`config.mk`:
```
export PLATFORM = asap7
export DESIGN_NAME = pipe_hazard_ctrl
export DESIGN_NICKNAME = d
export VERILOG_FILES = /design/src/rtl/pipe_pkg.sv /design/src/rtl/hazard_detect.sv /design/src/rtl/pipe_hazard_ctrl.sv
export SDC_FILE = /design/constraint.sdc
export NUM_CORES = 1
export LEC_CHECK = 0
export ABC_CLOCK_PERIOD_IN_PS = 425
export BUFFER_PORTS_ARGS = -buffer_cell BUFx3_ASAP7_75t_R
export CAP_MARGIN = 10
export CORE_MARGIN = 1
export CORE_UTILIZATION = 45
export CORNER = BC
export CTS_CLUSTER_SIZE = 24
export DETAILED_ROUTE_END_ITERATION = 8
export PLACE_DENSITY = 0.73
export SETUP_SLACK_MARGIN = 50.0
export SLEW_MARGIN = 20
export SYNTH_ARGS = -nofsm -noshare
export SYNTH_HDL_FRONTEND = slang
export SYNTH_SLANG_ARGS = --single-unit
```
`constraint.sdc`:
```
# times in ps, capacitances in fF
create_clock -name clock -period 425 [get_ports clock]
set_input_delay 21.25 -clock clock [delete_from_list [all_inputs] [get_ports clock]]
set_output_delay 21.25 -clock clock [all_outputs]
set_load 1 [all_outputs]
```
`src/rtl/pipe_pkg.sv`:
```
// rtl/pipe_pkg.sv - shared state encoding, field widths and EX/MEM control-bit indices
package pipe_pkg;

  // Sequencer states
  typedef enum logic [1:0] {
    ST_RUN      = 2'd0,
    ST_MEM_WAIT = 2'd1,
    ST_ERROR    = 2'd2
  } hz_state_t;

  // Register-specifier width of rs/rt/rd fields
  localparam int REG_ADDR_W = 5;

  // Bit positions inside the EX/MEM CTR_bits vector; callers slice exmem_* from CTR_bitsout
  localparam int CTR_BRANCH   = 0;
  localparam int CTR_MEMREAD  = 1;
  localparam int CTR_MEMWRITE = 2;
  localparam int CTR_REGWRITE = 3;
  localparam int CTR_MEMTOREG = 4;
  localparam int CTR_W        = 5;

endpackage

```
`src/rtl/hazard_detect.sv`:
```
// rtl/hazard_detect.sv - combinational load-use hazard compare for the ID stage
module hazard_detect
  import pipe_pkg::*;
(
  input  logic                  idex_memread,
  input  logic [REG_ADDR_W-1:0] idex_rt,
  input  logic [REG_ADDR_W-1:0] ifid_rs,
  input  logic [REG_ADDR_W-1:0] ifid_rt,
  output logic                  lu
);

  // A load writing r0 never creates a dependency
  assign lu = idex_memread && (idex_rt != '0) &&
              ((idex_rt == ifid_rs) || (idex_rt == ifid_rt));

endmodule

```
`src/rtl/pipe_hazard_ctrl.sv`:
```
// rtl/pipe_hazard_ctrl.sv - pipeline stall/flush sequencer; HAZARD_STATS_EN adds stall/flush counters
module pipe_hazard_ctrl
  import pipe_pkg::*;
#(
  parameter int unsigned MEM_TIMEOUT = 16,
  parameter int unsigned CNT_W       = 8
) (
  input  logic                  clock,
  input  logic                  reset,
  input  logic [REG_ADDR_W-1:0] ifid_rs,
  input  logic [REG_ADDR_W-1:0] ifid_rt,
  input  logic [REG_ADDR_W-1:0] idex_rt,
  input  logic                  idex_memread,
  input  logic                  exmem_branch,
  input  logic                  exmem_zero,
  input  logic                  exmem_memread,
  input  logic                  exmem_memwrite,
  input  logic                  mem_ready,
  output logic                  mem_req,
  output logic                  pc_write,
  output logic                  pc_src,
  output logic                  ifid_write,
  output logic                  ifid_flush,
  output logic                  idex_bubble,
  output logic                  exmem_hold,
  output logic                  exmem_flush,
`ifdef HAZARD_STATS_EN
  output logic [CNT_W-1:0]      lu_stall_cnt,
  output logic [CNT_W-1:0]      mem_stall_cnt,
  output logic [CNT_W-1:0]      flush_cnt,
`endif
  output logic                  mem_err
);

  localparam logic [CNT_W-1:0] TMO_LAST = CNT_W'(MEM_TIMEOUT - 1);

  hz_state_t        state, next_state;
  logic [CNT_W-1:0] wait_cnt, next_cnt;
  logic             access, taken, lu;
  logic             frozen, resolve, req;

  assign access = exmem_memread | exmem_memwrite;
  assign taken  = exmem_branch & exmem_zero;

  hazard_detect u_hazard_detect (
    .idex_memread (idex_memread),
    .idex_rt      (idex_rt),
    .ifid_rs      (ifid_rs),
    .ifid_rt      (ifid_rt),
    .lu           (lu)
  );

  // State and wait-counter registers
  always_ff @(posedge clock or posedge reset) begin
    if (reset) begin
      state    <= ST_RUN;
      wait_cnt <= '0;
    end else begin
      state    <= next_state;
      wait_cnt <= next_cnt;
    end
  end

  // Next state, wait counting, and whether this cycle is frozen or free to resolve branch/load-use
  always_comb begin
    next_state = state;
    next_cnt   = wait_cnt;
    frozen     = 1'b0;
    resolve    = 1'b0;
    req        = 1'b0;
    case (state)
      ST_RUN: begin
        req = access;
        if (access && !mem_ready) begin
          frozen     = 1'b1;
          next_state = ST_MEM_WAIT;
          next_cnt   = CNT_W'(1);
        end else begin
          resolve = 1'b1;
        end
      end
      ST_MEM_WAIT: begin
        req = 1'b1;
        if (mem_ready) begin
          resolve    = 1'b1;
          next_state = ST_RUN;
          next_cnt   = '0;
        end else begin
          frozen = 1'b1;
          if (wait_cnt != '1) next_cnt = wait_cnt + CNT_W'(1);
          if (wait_cnt == TMO_LAST) next_state = ST_ERROR;
        end
      end
      ST_ERROR: begin
        frozen = 1'b1;
      end
      default: begin
        frozen     = 1'b1;
        next_state = ST_RUN;
        next_cnt   = '0;
      end
    endcase
  end

  // Pipeline-register controls; reset forces the free-running PC/IF-ID pattern immediately
  always_comb begin
    mem_req     = 1'b0;
    pc_write    = 1'b1;
    pc_src      = 1'b0;
    ifid_write  = 1'b1;
    ifid_flush  = 1'b0;
    idex_bubble = 1'b0;
    exmem_hold  = 1'b0;
    exmem_flush = 1'b0;
    mem_err     = 1'b0;
    if (!reset) begin
      mem_req = req;
      mem_err = (state == ST_ERROR);
      if (frozen) begin
        pc_write   = 1'b0;
        ifid_write = 1'b0;
        exmem_hold = 1'b1;
      end else if (resolve && taken) begin
        pc_src      = 1'b1;
        ifid_flush  = 1'b1;
        idex_bubble = 1'b1;
        exmem_flush = 1'b1;
      end else if (resolve && lu) begin
        pc_write    = 1'b0;
        ifid_write  = 1'b0;
        idex_bubble = 1'b1;
      end
    end
  end

`ifdef HAZARD_STATS_EN
  logic lu_stall;
  assign lu_stall = idex_bubble & ~exmem_flush;

  // Saturating counters of load-use stalls, frozen cycles and taken-branch flushes
  always_ff @(posedge clock or posedge reset) begin
    if (reset) begin
      lu_stall_cnt  <= '0;
      mem_stall_cnt <= '0;
      flush_cnt     <= '0;
    end else begin
      if (lu_stall && lu_stall_cnt != '1)   lu_stall_cnt  <= lu_stall_cnt + CNT_W'(1);
      if (exmem_hold && mem_stall_cnt != '1) mem_stall_cnt <= mem_stall_cnt + CNT_W'(1);
      if (exmem_flush && flush_cnt != '1)   flush_cnt     <= flush_cnt + CNT_W'(1);
    end
  end
`endif

endmodule

```
`asap7_excerpts/config.mk`:
```
# From asap7/config.mk (excerpt)
# A value set with ?= is a default, which the design's own settings replace.
export DONT_USE_CELLS          = *x1p*_ASAP7* *xp*_ASAP7*
export DONT_USE_CELLS          += SDF* ICG*
export IO_PLACER_H             ?= M4
export IO_PLACER_V             ?= M5
export MIN_ROUTING_LAYER       ?= M2
export MIN_CLK_ROUTING_LAYER   ?= M4
export MAX_ROUTING_LAYER       ?= M7
```
`asap7_excerpts/tech.lef`:
```
# From asap7/lef/asap7_tech_1x_201209.lef (excerpt)
LAYER M1
  TYPE ROUTING ;
  DIRECTION VERTICAL ;
  PITCH 0.036 ;
  WIDTH 0.018 ;
END M1
LAYER M2
  TYPE ROUTING ;
  DIRECTION HORIZONTAL ;
  WIDTH 0.018 ;
  PITCH 0.045 0.036 ;
END M2
LAYER M3
  TYPE ROUTING ;
  DIRECTION VERTICAL ;
  PITCH 0.036 ;
  WIDTH 0.018 ;
END M3
LAYER M4
  TYPE ROUTING ;
  DIRECTION HORIZONTAL ;
  PITCH 0.048 ;
  WIDTH 0.024 ;
END M4
LAYER M5
  TYPE ROUTING ;
  DIRECTION VERTICAL ;
  PITCH 0.048 ;
  WIDTH 0.024 ;
END M5
LAYER M6
  TYPE ROUTING ;
  DIRECTION HORIZONTAL ;
  PITCH 0.064 ;
  WIDTH 0.032 ;
END M6
LAYER M7
  TYPE ROUTING ;
  DIRECTION VERTICAL ;
  PITCH 0.064 ;
  WIDTH 0.032 ;
  TYPE ROUTING ;
  DIRECTION VERTICAL ;
END M7
# From asap7/lef/asap7sc7p5t_28_R_1x_220121a.lef (excerpt)
SITE asap7sc7p5t
  CLASS CORE ;
  SIZE 0.054 BY 0.270 ;
END asap7sc7p5t
```
`asap7_excerpts/setRC.tcl`:
```
# From asap7/setRC.tcl (excerpt)
# Resistance in kohm and capacitance in fF, per um of wire. Final timing uses extracted values instead.
set_layer_rc -layer M2 -resistance 4.62311E-02 -capacitance 1.84542E-01
set_layer_rc -layer M3 -resistance 3.63251E-02 -capacitance 1.53955E-01
set_layer_rc -layer M4 -resistance 2.03083E-02 -capacitance 1.89434E-01
set_layer_rc -layer M5 -resistance 1.93005E-02 -capacitance 1.71593E-01
set_layer_rc -layer M6 -resistance 1.18619E-02 -capacitance 1.76146E-01
set_layer_rc -layer M7 -resistance 1.25311E-02 -capacitance 1.47030E-01
set_wire_rc -signal -resistance 3.23151E-02 -capacitance 1.73323E-01
set_wire_rc -clock -resistance 5.13971E-02 -capacitance 1.44549E-01
```
`asap7_excerpts/cells.lib`:
```
/* Excerpt of the cell library that the flow read, with its values unchanged. Cells: for some kinds
   of gate, the type with the most total area after synthesis of the first run. Some cells of the
   worst setup path after layout of the first run are included. Delay tables are given for some arcs
   of that path, cut to the rows and columns near its slews and loads. All files have the units and
   conditions of the first. Other cells, attributes and tables are omitted. */
/* asap7/lib/NLDM/asap7sc7p5t_AO_RVT_FF_nldm_211120.lib.gz */
library (asap7sc7p5t_AO_RVT_FF_nldm_211120) {
  delay_model : table_lookup;
  capacitive_load_unit (1,ff);
  leakage_power_unit : "1pW";
  time_unit : "1ps";
  voltage_unit : "1V";
  nom_temperature : 0;
  nom_voltage : 0.77;
  operating_conditions (PVT_0P77V_0C) {
    process : 1;
    temperature : 0;
    voltage : 0.77;
  }
  lu_table_template (delay_template_7x7_x1) {
    variable_1 : input_net_transition;
    variable_2 : total_output_net_capacitance;
  }
  cell (AO21x1_ASAP7_75t_R) {
    area : 0.08748;
    leakage_power () {
      value : 82.0151;
    }
    pin (Y) {
      direction : output;
      function : "(A1 * A2) + (B)";
      timing () {
        related_pin : "A1";
        timing_sense : positive_unate;
        timing_type : combinational;
        cell_fall (delay_template_7x7_x1) {
          index_1 ("20, 40, 80");
          index_2 ("1.44, 2.88");
          values ( \
            "20.8265, 24.6215", \
            "25.0844, 28.9883", \
            "31.261, 35.103" \
          );
        }
      }
    }
    pin (A1) {
      direction : input;
      capacitance : 0.620008;
    }
    pin (A2) {
      direction : input;
      capacitance : 0.634173;
    }
    pin (B) {
      direction : input;
      capacitance : 0.634463;
    }
  }
}
/* asap7/lib/NLDM/asap7sc7p5t_INVBUF_RVT_FF_nldm_220122.lib.gz */
library (asap7sc7p5t_INVBUF_RVT_FF_nldm_211120) {
  lu_table_template (delay_template_7x7_x1) {
    variable_1 : input_net_transition;
    variable_2 : total_output_net_capacitance;
  }
  cell (BUFx3_ASAP7_75t_R) {
    area : 0.08748;
    pin (Y) {
      direction : output;
      function : "A";
      timing () {
        related_pin : "A";
        timing_sense : positive_unate;
        timing_type : combinational;
        cell_fall (delay_template_7x7_x1) {
          index_1 ("5, 10");
          index_2 ("1.44, 2.88");
          values ( \
            "12.1753, 13.7857", \
            "13.7892, 15.4008" \
          );
        }
      }
    }
    pin (A) {
      direction : input;
      capacitance : 0.693513;
    }
  }
}
/* asap7/lib/NLDM/asap7sc7p5t_SIMPLE_RVT_FF_nldm_211120.lib.gz */
library (asap7sc7p5t_SIMPLE_RVT_FF_nldm_250407) {
  lu_table_template (delay_template_7x7) {
    variable_1 : input_net_transition;
    variable_2 : total_output_net_capacitance;
  }
  cell (AND2x2_ASAP7_75t_R) {
    area : 0.08748;
    pin (Y) {
      direction : output;
      function : "(A * B)";
      timing () {
        related_pin : "B";
        timing_sense : positive_unate;
        timing_type : combinational;
        cell_fall (delay_template_7x7) {
          index_1 ("5, 10, 20, 40");
          index_2 ("1.44, 2.88");
          values ( \
            "13.9294, 16.1726", \
            "15.5715, 17.8149", \
            "18.7696, 20.9977", \
            "23.5796, 25.9486" \
          );
        }
      }
    }
    pin (A) {
      direction : input;
      capacitance : 0.565527;
    }
    pin (B) {
      direction : input;
      capacitance : 0.577011;
    }
  }
  cell (AND3x1_ASAP7_75t_R) {
    area : 0.08748;
    cell_leakage_power : 64.4823;
    leakage_power () {
      value : 64.4823;
    }
    pin (Y) {
      direction : output;
      function : "(A * B * C)";
    }
    pin (A) {
      direction : input;
      capacitance : 0.653322;
    }
    pin (B) {
      direction : input;
      capacitance : 0.612447;
    }
    pin (C) {
      direction : input;
      capacitance : 0.645417;
    }
  }
  cell (XNOR2x2_ASAP7_75t_R) {
    area : 0.16038;
    cell_leakage_power : 154.365;
    leakage_power () {
      value : 154.365;
    }
    pin (Y) {
      direction : output;
      function : "(A * B) + (!A * !B)";
    }
    pin (A) {
      direction : input;
      capacitance : 1.08224;
    }
    pin (B) {
      direction : input;
      capacitance : 1.01434;
    }
  }
}
/* asap7/lib/NLDM/asap7sc7p5t_SEQ_RVT_FF_nldm_220123.lib */
library (asap7sc7p5t_SEQ_RVT_FF_nldm_220123) {
  lu_table_template (delay_template_7x7) {
    variable_1 : input_net_transition;
    variable_2 : total_output_net_capacitance;
  }
  cell (DFFASRHQNx1_ASAP7_75t_R) {
    area : 0.37908;
    leakage_power () {
      value : 190.671;
    }
    pin (QN) {
      direction : output;
      function : "IQN";
      timing () {
        related_pin : "CLK";
        timing_sense : non_unate;
        timing_type : rising_edge;
        cell_fall (delay_template_7x7) {
          index_1 ("5, 10, 20");
          index_2 ("5.76, 11.52, 23.04");
          values ( \
            "56.3899, 71.9257, 99.6584", \
            "57.9249, 73.4601, 101.169", \
            "60.73, 76.2625, 103.966" \
          );
        }
      }
    }
    pin (CLK) {
      direction : input;
      capacitance : 0.503152;
    }
    pin (D) {
      direction : input;
      capacitance : 0.623429;
    }
    pin (RESETN) {
      direction : input;
      capacitance : 0.802909;
    }
    pin (SETN) {
      direction : input;
      capacitance : 1.16446;
    }
    ff (IQN,IQNN) {
      clear : "!SETN";
      clocked_on : "CLK";
      next_state : "!D";
      preset : "!RESETN";
    }
  }
}
```
# Word-level counts from Yosys, hierarchy flattened
# Cells that the tools add are included.
dict set report op_classes {
  add_sub_neg 1
  n_div 0
  n_eq_ne 9
  n_bitwise 3
  mux 30
  shift 0
  order_cmp 0
  n_reduce_logical 11
  multipliers 0
}
# cell count
set op_table {}
lappend op_table {{two-way mux 8 bit} 3}
lappend op_table {{one-hot mux 8 bit (3 select lines)} 1}
lappend op_table {{two-way mux 1 bit} 19}
lappend op_table {{equality test 5 bit} 2}
lappend op_table {{adder 8 x 1 -> 8 bit, second input constant} 1}
lappend op_table {{equality test 8 x 4 -> 1 bit, second input constant} 1}
lappend op_table {{inequality test 8 bit, second input constant} 1}
lappend op_table {{two-way mux 2 bit} 3}
lappend op_table {{inequality test 3 bit, second input constant} 2}
lappend op_table {{one-hot mux 1 bit (2 select lines)} 3}
lappend op_table {{one-hot mux 2 bit (3 select lines)} 1}
lappend op_table {{AND reduction 3 bit} 2}
lappend op_table {{logical AND 1 bit} 5}
lappend op_table {{nonzero test 5 bit} 1}
lappend op_table {{equality test 2 x 1 -> 1 bit, second input constant} 1}
lappend op_table {{equality test 2 bit, second input constant} 1}
lappend op_table {{zero test 2 bit} 1}
lappend op_table {{inequality test 2 bit, second input constant} 1}
lappend op_table {{AND 1 bit} 1}
lappend op_table {{zero test 1 bit} 1}
lappend op_table {{logical OR 1 bit} 1}
lappend op_table {{inverter 1 bit} 1}
lappend op_table {{bitwise OR 1 bit} 1}
dict set report totals {
  latch_bits 0
  mem_count 0
  word_cells 56
  inputBits 23
  ram_bits 0
  out_inout_bits 9
  regBits 10
  romBits 0
}

# Longest topological paths before layout
# Gate-level depths: netlist of the first run.
dict set report depth {
  ltp_word 9
  mapped_depth 6
  mapped_depth_nobuf 4
}

# Cells and area by module
# A second synthesis of the first run with hierarchy kept.
dict set report hier_totals {
  cells_unflattened 91
  hier_area_um2 12.510
}
# mod seq_area_each_um2 area_per_inst_um2 cells_per_inst instances
set modules_own_cells {}
lappend modules_own_cells {pipe_hazard_ctrl 3.791 10.381 77 1}
lappend modules_own_cells {hazard_detect 0.000 2.129 14 1}

# Worst setup path before layout of the first run
# OpenSTA, ideal clock, no wires.
dict set report synth_timing {
  path_kind {reg-to-reg}
  from {register wait_cnt[0]}
  to {register wait_cnt[1]}
  path_stages_with_launch 5
  n_path_buf 0
  synth_period_minus_slack_ps 162.9
  setup_ps 14.8
  required_ps 410.2
  arrival_ps 148.1
  setup_slack_ps 262.1
  cell_sequence {DFFASRHQNx1 OR4x1 NOR2x2 AO21x2 AO221x2}
}
dict set report synth_via {
  elab_chain_len 4
  word_cells_on_any_way 7
  cone_classes {add/sub: 1; eq/ne: 2; mux: 3; reduce/logical: 1}
}
# element line_no
set synth_rtl {}
lappend synth_rtl {{start: declaration} pipe_hazard_ctrl.sv:38} ;# logic [CNT_W-1:0] wait_cnt, next_cnt;
lappend synth_rtl {{start signal: assignment} pipe_hazard_ctrl.sv:60} ;# wait_cnt <= next_cnt;
lappend synth_rtl {{adder 8 x 1 -> 8 bit} pipe_hazard_ctrl.sv:90} ;# if (wait_cnt != '1) next_cnt = wait_cnt + CNT_W'(1);
lappend synth_rtl {{two-way mux 8 bit} pipe_hazard_ctrl.sv:90}
lappend synth_rtl {{two-way mux 8 bit} pipe_hazard_ctrl.sv:84} ;# if (mem_ready) begin
lappend synth_rtl {{one-hot mux 8 bit (3 select lines)} pipe_hazard_ctrl.sv:71} ;# case (state)
# Several ways; a longest one is shown, not always the timed one. The select of a mux whose other input is x is not followed.
# A chain may end at the register's enable or synchronous reset.

# Worst setup path in the final report of the first run
dict set report layout_timing {
  from {register state[0]}
  to {output port ifid_flush}
}
dict set report layout_via {
  elab_chain_len 6
  word_cells_on_any_way 8
  cone_classes {eq/ne: 1; mux: 5; reduce/logical: 2}
}
# element line_no
set layout_rtl {}
lappend layout_rtl {{start: declaration} pipe_hazard_ctrl.sv:37} ;# hz_state_t state, next_state;
lappend layout_rtl {{start signal: assignment} pipe_hazard_ctrl.sv:59} ;# state <= next_state;
lappend layout_rtl {{equality test 2 x 1 -> 1 bit / zero test 2 bit (equally long branches)} pipe_hazard_ctrl.sv:71}
lappend layout_rtl {{one-hot mux 1 bit (2 select lines)} pipe_hazard_ctrl.sv:71}
lappend layout_rtl {{logical AND 1 bit} pipe_hazard_ctrl.sv:123} ;# end else if (resolve && taken) begin
lappend layout_rtl {{two-way mux 1 bit} pipe_hazard_ctrl.sv:123}
lappend layout_rtl {{two-way mux 1 bit *} pipe_hazard_ctrl.sv:119} ;# if (frozen) begin
lappend layout_rtl {{two-way mux 1 bit *} pipe_hazard_ctrl.sv:116} ;# if (!reset) begin
lappend layout_rtl {{end: declaration} pipe_hazard_ctrl.sv:23} ;# output logic ifid_flush,
# Mark *: on every way between the ends. The rest lies on a longest branch, timed or not.

# Cells and area after synthesis of the first run, for the excerpt's cell types
# lib_cell count total_area_um2
set synth_cell_usage {}
lappend synth_cell_usage {DFFASRHQNx1 10 3.791}
lappend synth_cell_usage {XNOR2x2 10 1.604}
lappend synth_cell_usage {AO21x1 7 0.612}
lappend synth_cell_usage {AND3x1 5 0.437}
lappend synth_cell_usage {AND2x2 3 0.262}
lappend synth_cell_usage {{other types (27)} 59 5.817}
lappend synth_cell_usage {total 94 12.524}

# Slew, load and delay along the final worst setup path of the first run
# Extracted parasitics: loads include the wires, and delays are computed at the effective capacitance, not at the whole load.
dict set report layout_launch {
  path_kind {reg-to-output}
  launch_clk_at_ps 30.3
}
# lib_cell arc edge_in_out input_wire_delay_ps input_slew_ps fanout load_fF arc_delay_ps
set layout_path_arcs {}
lappend layout_path_arcs {DFFASRHQNx1 {CLK to QN} {rise to fall} 0.0 15.6 9 7.01 62.3}
lappend layout_path_arcs {AO21x1 {A1 to Y} {fall to fall} 0.9 48.8 2 1.85 27.5}
lappend layout_path_arcs {AND3x1 {C to Y} {fall to fall} 0.1 13.6 2 1.35 15.8}
lappend layout_path_arcs {AND2x2 {B to Y} {fall to fall} 0.1 10.4 3 2.43 17.2}
lappend layout_path_arcs {BUFx3 {A to Y} {fall to fall} 0.1 9.8 1 1.30 13.5}
dict set report layout_capture {
  arrival_ps 168.0
  required_ps 403.8
  setup_slack_ps 235.8
}

==> flow_metrics.env, run 1 <==
export IMPL_diodes=0
export IMPL_syn_area_um2=12.5
export IMPL_ys_types=32
export IMPL_drt_total_wl_um=266
export IMPL_die_w_um=7.28
export IMPL_area_growth_pct=32.1
export IMPL_cts_sinks=10
export IMPL_post_drt_via_cell_ratio=5.98
export IMPL_dr_pass1_iters=4
export IMPL_m2_length_um=82
export IMPL_cp_arrival_ps=168
export IMPL_total_power_mw=0.0889
export IMPL_cts_buffers=3
export IMPL_clk_pin_slew_worst_paths_ps=16
export IMPL_fin_crit_ps=189
export IMPL_max_cap_violations=0
export IMPL_worst_setup_path_type="reg2out"
export IMPL_dp_cells=166
export IMPL_overflow=0
export IMPL_ys_warn_count=1
export IMPL_start_kind="register"
export IMPL_clockBufferDepth=2
export IMPL_holdBufCountCts=0
export IMPL_fmaxAchievable_ghz=5.29
export IMPL_dp_worst_setup_slack_ps=254
export IMPL_routed_wl_m3_um=134
export IMPL_synth_adder_area_share_pct=0
export IMPL_drv_slew=0
export IMPL_clk_latency_ps=31
export IMPL_fin_worst_skew_ps=2.14
export IMPL_synth_compound_area_share_pct=25.7
export IMPL_layout_common_cells="BUFx3, INVx1, XNOR2x2, DFFASRHQNx1, TIEHIx1"
export IMPL_synthCells=94
export IMPL_num_io_pins=32
export IMPL_cpLargestDelayFamily="flip-flops"
export IMPL_critPathMaxStageDelay_ps=62
export IMPL_layout_commonest_cell="BUFx3"
export IMPL_synth_top_cell_area_share_pct=30.3
export IMPL_track_usage_pct=6.75
export IMPL_cp_cell_sequence="AO21x1 -> AND3x1 -> AND2x2 -> BUFx3"
export IMPL_finalSetupViolations=0
export IMPL_wl_m4_um=17
export IMPL_tns_ps=0
export IMPL_fin_crit_sh_pct=44.5
export IMPL_cts_root_buf="BUFx2"
export IMPL_dp_hpwl_um=218
export IMPL_p_leak_nw=9.46
export IMPL_cpMaxStageDelayCell="DFFASRHQNx1"
export IMPL_relSlewSlack_pct=76.4
export IMPL_synth_seq_cells=10
export IMPL_irDropWorstVdd_uv=2210
export IMPL_dpl_cell_area_um2=16.2
export IMPL_avgSynthCellArea_um2=0.133
export IMPL_fin_util_pct=61.6
export IMPL_io_buffer_count=31
export IMPL_rows=19
export IMPL_timing_final_ws_setup_ps=236
export IMPL_drc=0
export IMPL_ctsResizeCount=0
export IMPL_h_tree_depth=1
export IMPL_synth_simple_area_share_pct=22.1
export IMPL_synth_top_cell_by_area="DFFASRHQNx1"
export IMPL_crit_required_ps=404
export IMPL_grt_pass1_wl_um=441
export IMPL_rsz0062_at_grt="no"
export IMPL_layout_drive_gt1_share_pct=47.7
export IMPL_routedWlPerCell_um=1.56
export IMPL_cp_max_fo=9
export IMPL_synth_xor_area_share_pct=12.8
export IMPL_grt_pass1_vias=1072
export IMPL_drtAntennaViolNets=0
export IMPL_status="complete, no violations"
export IMPL_ys_seq_area_share_pct=30.3
export IMPL_min_path_type="in2async"
export IMPL_tightest_slew_ps=75.4
export IMPL_drt_initial_drc_count=7
export IMPL_powerDensity_nw_per_um2=5370
export IMPL_cts_tree="built"
export IMPL_postCtsSetupBuffers=0
export IMPL_synth_area_top_cells="DFFASRHQNx1, XNOR2x2, AO21x1"
export IMPL_start_util_pct=46.6
export IMPL_die_area_um2=52.9
export IMPL_core_area_um2=26.9
export IMPL_die_h_um=7.28
export IMPL_finalNetCount=156
export IMPL_fin_area_um2=16.5
export IMPL_timing_hold_ws_ps=6.71
export IMPL_synth_comb_area_leader="compound AO/OA/AOI/OAI gates"
export IMPL_vias=1017
export IMPL_worstSetupEndpointType="output pin"
export IMPL_fin_cells=170
export IMPL_crit_buf_inv=1
export IMPL_grt_start_max_net_pins=14
export IMPL_hold_violations=0
export IMPL_globalplace_congestion=0.514
## worst register-to-register path, stage delays in order (launching register included)
cell         delay [ps]
DFFASRHQNx1          59
OR4x1                39
NOR2x2               14
AO21x2               24
AO221x2              27
## cell type report
cell class	count	area, um2
tap	38	1.11
fill	146	10.3
clock buffer	4	0.394
multi-input combinational	66	7.60
inverter	11	0.510
sequential	10	3.79
timing repair buffer	31	2.71
tie	10	0.437
## registers in the layout, summed over array words and instances (netlist names)
| signal | count |
|---|---|
| wait_cnt | 8 |
| state | 2 |
## layer usage
layer  track usage (%)  up-vias  share of wire (%)
M2                13.0      515                 31
M3                13.6       71                 50
M4                1.14       31                6.4
M6                   0        0                  0
M7                   0        -                  0
M1                   -      398                  -
M5                5.56        2                 11
## final timing paths
check | start | endpoint | slack [ps] | cells after the start
min | reset | state[0] | 7 | 2
min reg2reg | wait_cnt[0] | wait_cnt[0] | 51 | 1
max reg2reg | wait_cnt[0] | wait_cnt[1] | 252 | 4
max in group asynchronous | reset | wait_cnt[2] | 403 | 2
max | state[0] | ifid_flush | 236 | 4
min in group clock | mem_ready | state[0] | 14 | 3
## Yosys cell counts, drive strengths merged
cell type  number
AND2            3
AND3            5
AND4            3
AND5            2
AO21            8
AO22            1
AO221           1
AO32            2
AOI21           3
AOI211          1
AOI221          1
BUF             6
DFFASRHQN      10
INV            11
NAND2           2
NOR2            4
OA21            4
OA211           1
OA22            1
OA31            1
OAI21           3
OR2             2
OR3             5
OR4             2
OR5             1
TIEHI           1
XNOR2          10
## logic make-up (layout without fill, tap and decap cells)
kind of cell / count (synthesis) / after routing
xor+xnor: 10 / 10
flops: 10 / 10
compound gates: 27 / 27
buf+inv: 17 / 46
simple gates: 29 / 29
other cells: 1 / 10
## report_power, final
part	internal, mW	leakage (nW)	total [mW]	switching [mW]
combinational	0.0169	8.13	0.0288	0.0118
sequential	0.0240	1.05	0.0267	0.00278
clock	0.0200	0.283	0.0334	0.0134
Power figures use the tool's default switching activity.
==> run 2: changes to the inputs <==
--- a/config.mk
+++ b/config.mk
@@ -5,7 +5,8 @@
 export SDC_FILE = /design/constraint.sdc
 export NUM_CORES = 1
 export LEC_CHECK = 0
-export ABC_CLOCK_PERIOD_IN_PS = 425
+export ABC_AREA = 1
+export ABC_CLOCK_PERIOD_IN_PS = 165
 export BUFFER_PORTS_ARGS = -buffer_cell BUFx3_ASAP7_75t_R
 export CAP_MARGIN = 10
 export CORE_MARGIN = 1
@@ -13,7 +14,7 @@
 export CORNER = BC
 export CTS_CLUSTER_SIZE = 24
 export DETAILED_ROUTE_END_ITERATION = 8
-export PLACE_DENSITY = 0.73
+export PLACE_DENSITY = 0.74
 export SETUP_SLACK_MARGIN = 50.0
 export SLEW_MARGIN = 20
 export SYNTH_ARGS = -nofsm -noshare
==> constraint.sdc (replaced) <==
# times in ps, capacitances in fF
create_clock -name clock -period 165 [get_ports clock]
set_input_delay 8.25 -clock clock [delete_from_list [all_inputs] [get_ports clock]]
set_output_delay 8.25 -clock clock [all_outputs]
set_load 1 [all_outputs]
==> run 2 against run 1 <==
Net effect:
- wire length fell by 6.4%
- the run now ends with negative setup slack unresolved
- core utilization rose by 5.4 points
- global-route usage fell by 0.89 points
- combinational power rose to 2.8 times the previous value
- clock skew fell by 0.14 ps
- critical path type unchanged
- critical path depth rose by 3
==> flow_metrics.env, run 2 <==
export IMPL_syn_area_um2=13.8
export IMPL_drv_slew=0
export IMPL_diodes=0
export IMPL_reg_top3="wait_cnt (8), state (2)"
export IMPL_cp_arrival_ps=181
export IMPL_fin_cells=203
export IMPL_routedWlPerCell_um=1.23
export IMPL_p_comb_share_pct=32.8
export IMPL_p_int_mw=0.171
export IMPL_grt_start_max_net_pins=11
export IMPL_drt_total_wl_um=249
export IMPL_post_drt_via_cell_ratio=5.17
export IMPL_ys_warn_count=1
export IMPL_area_growth_pct=44.4
export IMPL_p_leak_nw=12.9
export IMPL_clk_pin_slew_worst_paths_ps=15
export IMPL_dp_cells=192
export IMPL_track_usage_pct=5.87
export IMPL_finalSetupViolations=7
export IMPL_die_area_um2=56.8
export IMPL_synth_area_top_cells="DFFASRHQNx1, OAI21x1, NOR2x1"
export IMPL_cts_buffers=3
export IMPL_synth_commonest_cells="INVx1, DFFASRHQNx1, NOR2x1, OAI21x1"
export IMPL_synthCells=104
export IMPL_grt_pass1_vias=1112
export IMPL_fin_crit_ps=189
export IMPL_cts_root_buf="BUFx2"
export IMPL_drc=0
export IMPL_total_power_mw=0.242
export IMPL_fin_worst_skew_ps=2.01
export IMPL_r2r_start="state[0]"
export IMPL_max_cap_violations=0
export IMPL_drtAntennaViolNets=0
export IMPL_top_register="wait_cnt"
export IMPL_powerDensity_nw_per_um2=12100
export IMPL_fillCellCount=175
export IMPL_fmaxAchievable_ghz=5.28
export IMPL_vias=1050
export IMPL_dr_pass1_iters=2
export IMPL_drt_initial_drc_count=25
export IMPL_num_io_pins=32
export IMPL_tightest_slew_ps=52.4
export IMPL_die_h_um=7.54
export IMPL_rsz0062_at_grt="yes"
export IMPL_finalNetCount=187
export IMPL_swShare_pct=29.4
export IMPL_avgSynthCellArea_um2=0.133
export IMPL_synth_top_cell_area_share_pct=27.5
export IMPL_grt_pass1_wl_um=438
export IMPL_clockBufferDepth=2
export IMPL_globalplace_congestion=0.503
export IMPL_layout_commonest_cell="BUFx3"
export IMPL_h_tree_depth=1
export IMPL_largest_reg_flops=8
export IMPL_worstSetupEndpointType="output pin"
export IMPL_core_area_um2=29.7
export IMPL_cts_tree="built"
export IMPL_ys_types=29
export IMPL_crit_start="state[0]"
export IMPL_async_flop_share_pct=100
export IMPL_overflow=0
export IMPL_worst_setup_path_type="reg2out"
export IMPL_layout_drive_gt1_share_pct=54.6
export IMPL_fin_crit_sh_pct=115
export IMPL_hold_violations=0
export IMPL_synth_most_common_cell="INVx1"
export IMPL_synth_top_cell_by_area="DFFASRHQNx1"
export IMPL_irDropWorstVdd_uv=11100
export IMPL_cp_max_fo=3
export IMPL_hp_start="mem_ready"
export IMPL_rows=20
export IMPL_synth_ff_type="DFFASRHQNx1"
export IMPL_crit_required_ps=157
export IMPL_cts_sinks=10
export IMPL_p_sw_mw=0.0712
export IMPL_synth_seq_cells=10
export IMPL_clk_latency_ps=29
export IMPL_timing_final_ws_setup_ps=-24.4
export IMPL_die_w_um=7.54
export IMPL_io_buffer_count=31
export IMPL_pwr_share_clk_pct=34.2
export IMPL_dp_hpwl_um=223
export IMPL_relSlewSlack_pct=83.6
export IMPL_status="finished with violations"
export IMPL_start_util_pct=46.4
export IMPL_min_path_type="in2reg"
export IMPL_start_kind="register"
export IMPL_violations="negative setup slack"
export IMPL_layout_common_cells="BUFx3, OAI21x1, DFFASRHQNx1, TIEHIx1, NOR2x1"
export IMPL_ys_seq_area_share_pct=27.5
export IMPL_seqPwrFrac_pct=32.9
[run 2: metal layers]
layer,vias up,wire [um],GRT usage (%)
M1,446,-,-
M5,0,20,2.94
M7,-,0,0
M4,26,17,2.95
M3,54,120,11.3
M2,524,91,11.8
M6,0,0,0
[run 2: final cells by class]
class	instances	area [um2]	area share, %
Sequential cell	10	3.79	19.0
Clock buffer	4	0.394	1.98
Timing Repair Buffer	50	4.37	21.9
Tie cell	10	0.437	2.19
Tap cell	40	1.17	5.85
Multi-Input combinational cell	74	8.94	44.8
Inverter	15	0.831	4.17
[run 2: metrics by stage]
stage / instance area (um2) / hold WS, ps / setup slack [ps] / util (%) / setup TNS, ps
global placement: 18.9 / 31.4 / 0.361 / 63.4 / 0
CTS: 19.8 / 10.4 / -28.4 / 66.6 / -176
finish: 19.9 / 10.1 / -24.4 / 67.0 / -152
detailed placement: 18.9 / 31.3 / -3.62 / 63.4 / -13.6
global route: 19.9 / 10.4 / -30.9 / 67.0 / -207
floorplan: 14.3 / 5.62 / -2.36 / - / -5.94
[run 2: final timing paths]
path,end,slack [ps],depth (start not counted)
setup / recovery,ifid_write,-24,7
max in group asynchronous,wait_cnt[4],135,4
hold reg to reg,wait_cnt[6],43,1
min in group asynchronous,state[0],14,4
hold / removal,wait_cnt[1],10,4
setup reg to reg,wait_cnt[5],0.8,7
[run 2: timing repair]
| item | 4_1_cts | 5_1_grt |
|---|---|---|
| endpoints found under the setup margin | 19 | 19 |
| setup buffers | 4 | 1 |
| resized for setup | 1 | 2 |
| endpoints found under the hold margin | 11 | 0 |
| pin swaps | 4 | 2 |
| hold buffers | 2 | 0 |
[run 2: kinds of logic (layout without fill, tap and decap cells)]
family          count (synthesis)  after routing  synth area share (%)
other cells                     1             10                 0.317
flops                          10             10                  27.5
compound gates                 25             25                  20.4
buf+inv                        19             69                  7.92
simple gates                   40             40                  33.5
xor+xnor                        9              9                  10.5
[run 2: worst max-delay path, cell delays in order (launching register included)]
cell and delay, ps:
DFFASRHQNx1 51, INVx4 7, OR3x2 24, AOI21x1 15, AND3x4 25, INVx2 6, AOI21x1 9, BUFx3 14
[run 2: power by group through the flow]
stage	combinational, mW	clock [mW]	sequential (mW)
after floorplan	0.0454	0	0.0815
after global placement	0.0763	0	0.0813
after detailed placement	0.0770	0	0.0814
after CTS	0.0799	0.0842	0.0797
after global routing	0.0830	0.0866	0.0799
final	0.0795	0.0828	0.0797
==> run 3: changes to the inputs <==
--- a/config.mk
+++ b/config.mk
@@ -14,7 +14,7 @@
 export CORNER = BC
 export CTS_CLUSTER_SIZE = 24
 export DETAILED_ROUTE_END_ITERATION = 8
-export PLACE_DENSITY = 0.74
+export PLACE_DENSITY = 0.8
 export SETUP_SLACK_MARGIN = 50.0
 export SLEW_MARGIN = 20
 export SYNTH_ARGS = -nofsm -noshare
==> run 3 against run 2 <==
Net effect:
- the run still ends with negative setup slack unresolved
- setup slack got worse by 7.4 ps
- worst hold slack worse by 2.9 ps
- non-clock buffer count is 1 higher
- via count increased by 3.1%
- register-to-register slack worse by 4 ps
- design area grew 0.95%
- global-route usage up 0.28 points
- count of clock-buffer cells in the layout did not move
- wire length grew 8.8%
- critical path depth unchanged
- final cell count up 0.49%
- critical path type unchanged
- critical endpoint unchanged
- largest power group unchanged
- highest routed layer unchanged
==> flow_metrics.env, run 3 (synthesized netlist as in run 2, its figures left out) <==
export IMPL_dp_hpwl_um=239
export IMPL_tightest_slew_ps=51.9
export IMPL_post_drt_via_cell_ratio=5.31
export IMPL_layout_drive_gt1_share_pct=55.5
export IMPL_cp_arrival_ps=189
export IMPL_dp_cells=192
export IMPL_hold_violations=0
export IMPL_cpMaxStageDelayCell="DFFASRHQNx1"
export IMPL_violations="negative setup slack"
export IMPL_drc=0
export IMPL_layout_commonest_cell="BUFx3"
export IMPL_powerDensity_nw_per_um2=12100
export IMPL_rsz0062_at_grt="yes"
export IMPL_grt_pass1_vias=1144
export IMPL_dr_pass1_iters=2
export IMPL_status="finished with violations"
export IMPL_drt_total_wl_um=271
export IMPL_worst_setup_path_type="reg2out"
export IMPL_routed_wl_m3_um=142
export IMPL_rows=20
export IMPL_worstSetupEndpointType="output pin"
export IMPL_cp_cell_sequence="INVx4 -> OR3x2 -> AOI21x1 -> AND3x4 -> INVx2 -> AOI21x1 -> BUFx3"
export IMPL_tns_ps=-205
export IMPL_irDropWorstVdd_uv=6870
export IMPL_p_leak_nw=13.3
export IMPL_finalNetCount=188
export IMPL_timing_hold_ws_ps=7.15
export IMPL_fin_crit_sh_pct=119
export IMPL_m2_length_um=89
export IMPL_cts_root_buf="BUFx2"
export IMPL_cp_max_fo=4
export IMPL_io_buffer_count=31
export IMPL_core_area_um2=29.7
export IMPL_track_usage_pct=6.14
export IMPL_seqPwrFrac_pct=32.6
export IMPL_wl_m4_um=15
export IMPL_top_register="wait_cnt"
export IMPL_die_area_um2=56.8
export IMPL_critPathMaxStageDelay_ps=55
export IMPL_routedWlPerCell_um=1.33
export IMPL_fin_crit_ps=197
export IMPL_drt_initial_drc_count=13
export IMPL_layout_common_cells="BUFx3, NOR2x1, OAI21x1, DFFASRHQNx1, TIEHIx1"
export IMPL_clk_latency_ps=29
export IMPL_fin_worst_skew_ps=1.76
export IMPL_largest_reg_flops=8
export IMPL_fin_cells=204
export IMPL_grt_pass1_wl_um=467
export IMPL_p_sw_mw=0.0724
export IMPL_pwr_share_clk_pct=34.1
export IMPL_grt_start_max_net_pins=15
export IMPL_die_h_um=7.54
export IMPL_globalplace_congestion=0.486
export IMPL_drv_slew=0
export IMPL_min_path_type="in2async"
export IMPL_relSlewSlack_pct=83.8
export IMPL_timing_final_ws_setup_ps=-31.8
export IMPL_die_w_um=7.54
export IMPL_area_growth_pct=45.7
export IMPL_cts_buffers=3
export IMPL_diodes=0
export IMPL_num_io_pins=32
export IMPL_crit_required_ps=157
export IMPL_cts_tree="built"
export IMPL_fin_util_pct=67.6
export IMPL_clk_pin_slew_worst_paths_ps=14
export IMPL_dpl_cell_area_um2=18.9
export IMPL_start_kind="register"
export IMPL_fin_area_um2=20.1
export IMPL_start_util_pct=46.4
export IMPL_drtAntennaViolNets=0
export IMPL_reg_top3="wait_cnt (8), state (2)"
export IMPL_fmaxAchievable_ghz=5.08
export IMPL_h_tree_depth=1
export IMPL_clockBufferDepth=2
export IMPL_overflow=0
export IMPL_crit_path_frequent_cell="AOI21x1"
export IMPL_cts_sinks=10
export IMPL_p_comb_share_pct=33.3
export IMPL_vias=1083
export IMPL_fillCellCount=175
export IMPL_max_cap_violations=0
export IMPL_finalSetupViolations=13
export IMPL_p_int_mw=0.172
export IMPL_swShare_pct=29.6
[run 3: critical path: cells and delay by family, from the launching register on]
| kind | cells | cell delay, ps |
|---|---|---|
| and+or+nand+nor | 2 | 50 |
| AOI/OAI and AO/OA | 2 | 26 |
| DFF | 1 | 55 |
| buffers and inverters | 3 | 28 |
[run 3: stage by stage]
stage               power, mW  setup WS [ps]
finish                  0.244          -31.8
detailed placement      0.159          -4.44
global placement        0.158          0.182
CTS                     0.245          -31.9
global route            0.252          -36.3
floorplan               0.127          -2.36
[run 3: final timing paths]
kind	from	end	slack, ps	depth (start not counted)
worst max-delay path	state[0]	ifid_write	-32	7
worst min-delay path	reset	state[1]	7	4
worst max register to register	state[0]	wait_cnt[5]	-4	7
worst min register to register	wait_cnt[6]	wait_cnt[6]	43	1
max in group asynchronous	reset	wait_cnt[7]	143	4
min in group clock	mem_ready	wait_cnt[1]	11	4
[run 3: layer usage]
layer  share of wire [%]  track usage (%)  vias up
M1                     -                -      448
M2                    33             11.4      560
M3                    52             13.0       46
M4                   5.5             1.94       29
M5                   8.1             3.67        0
M6                     0                0        0
M7                     0                0        -
[run 3: power groups by stage]
stage | combinational (mW) | sequential [mW] | clock, mW
global route | 0.0850 | 0.0799 | 0.0866
CTS | 0.0809 | 0.0797 | 0.0847
detailed placement | 0.0771 | 0.0815 | 0
finish | 0.0813 | 0.0797 | 0.0832
global placement | 0.0761 | 0.0814 | 0
floorplan | 0.0454 | 0.0815 | 0
[run 3: final cells by class]
class,count,area (um2),area share [%]
inverter,15,0.846,4.20
clock buffer,4,0.394,1.96
multi-input combinational,74,8.94,44.4
tie,10,0.437,2.17
timing repair buffer,51,4.55,22.6
tap,40,1.17,5.80
sequential,10,3.79,18.8
[run 3: what timing repair did]
action,in CTS,in global routing
gates resized for setup,2,3
pin swaps,3,2
endpoints found under the setup margin,19,19
hold endpoints to repair,11,0
setup buffers,4,2
hold buffers,2,0
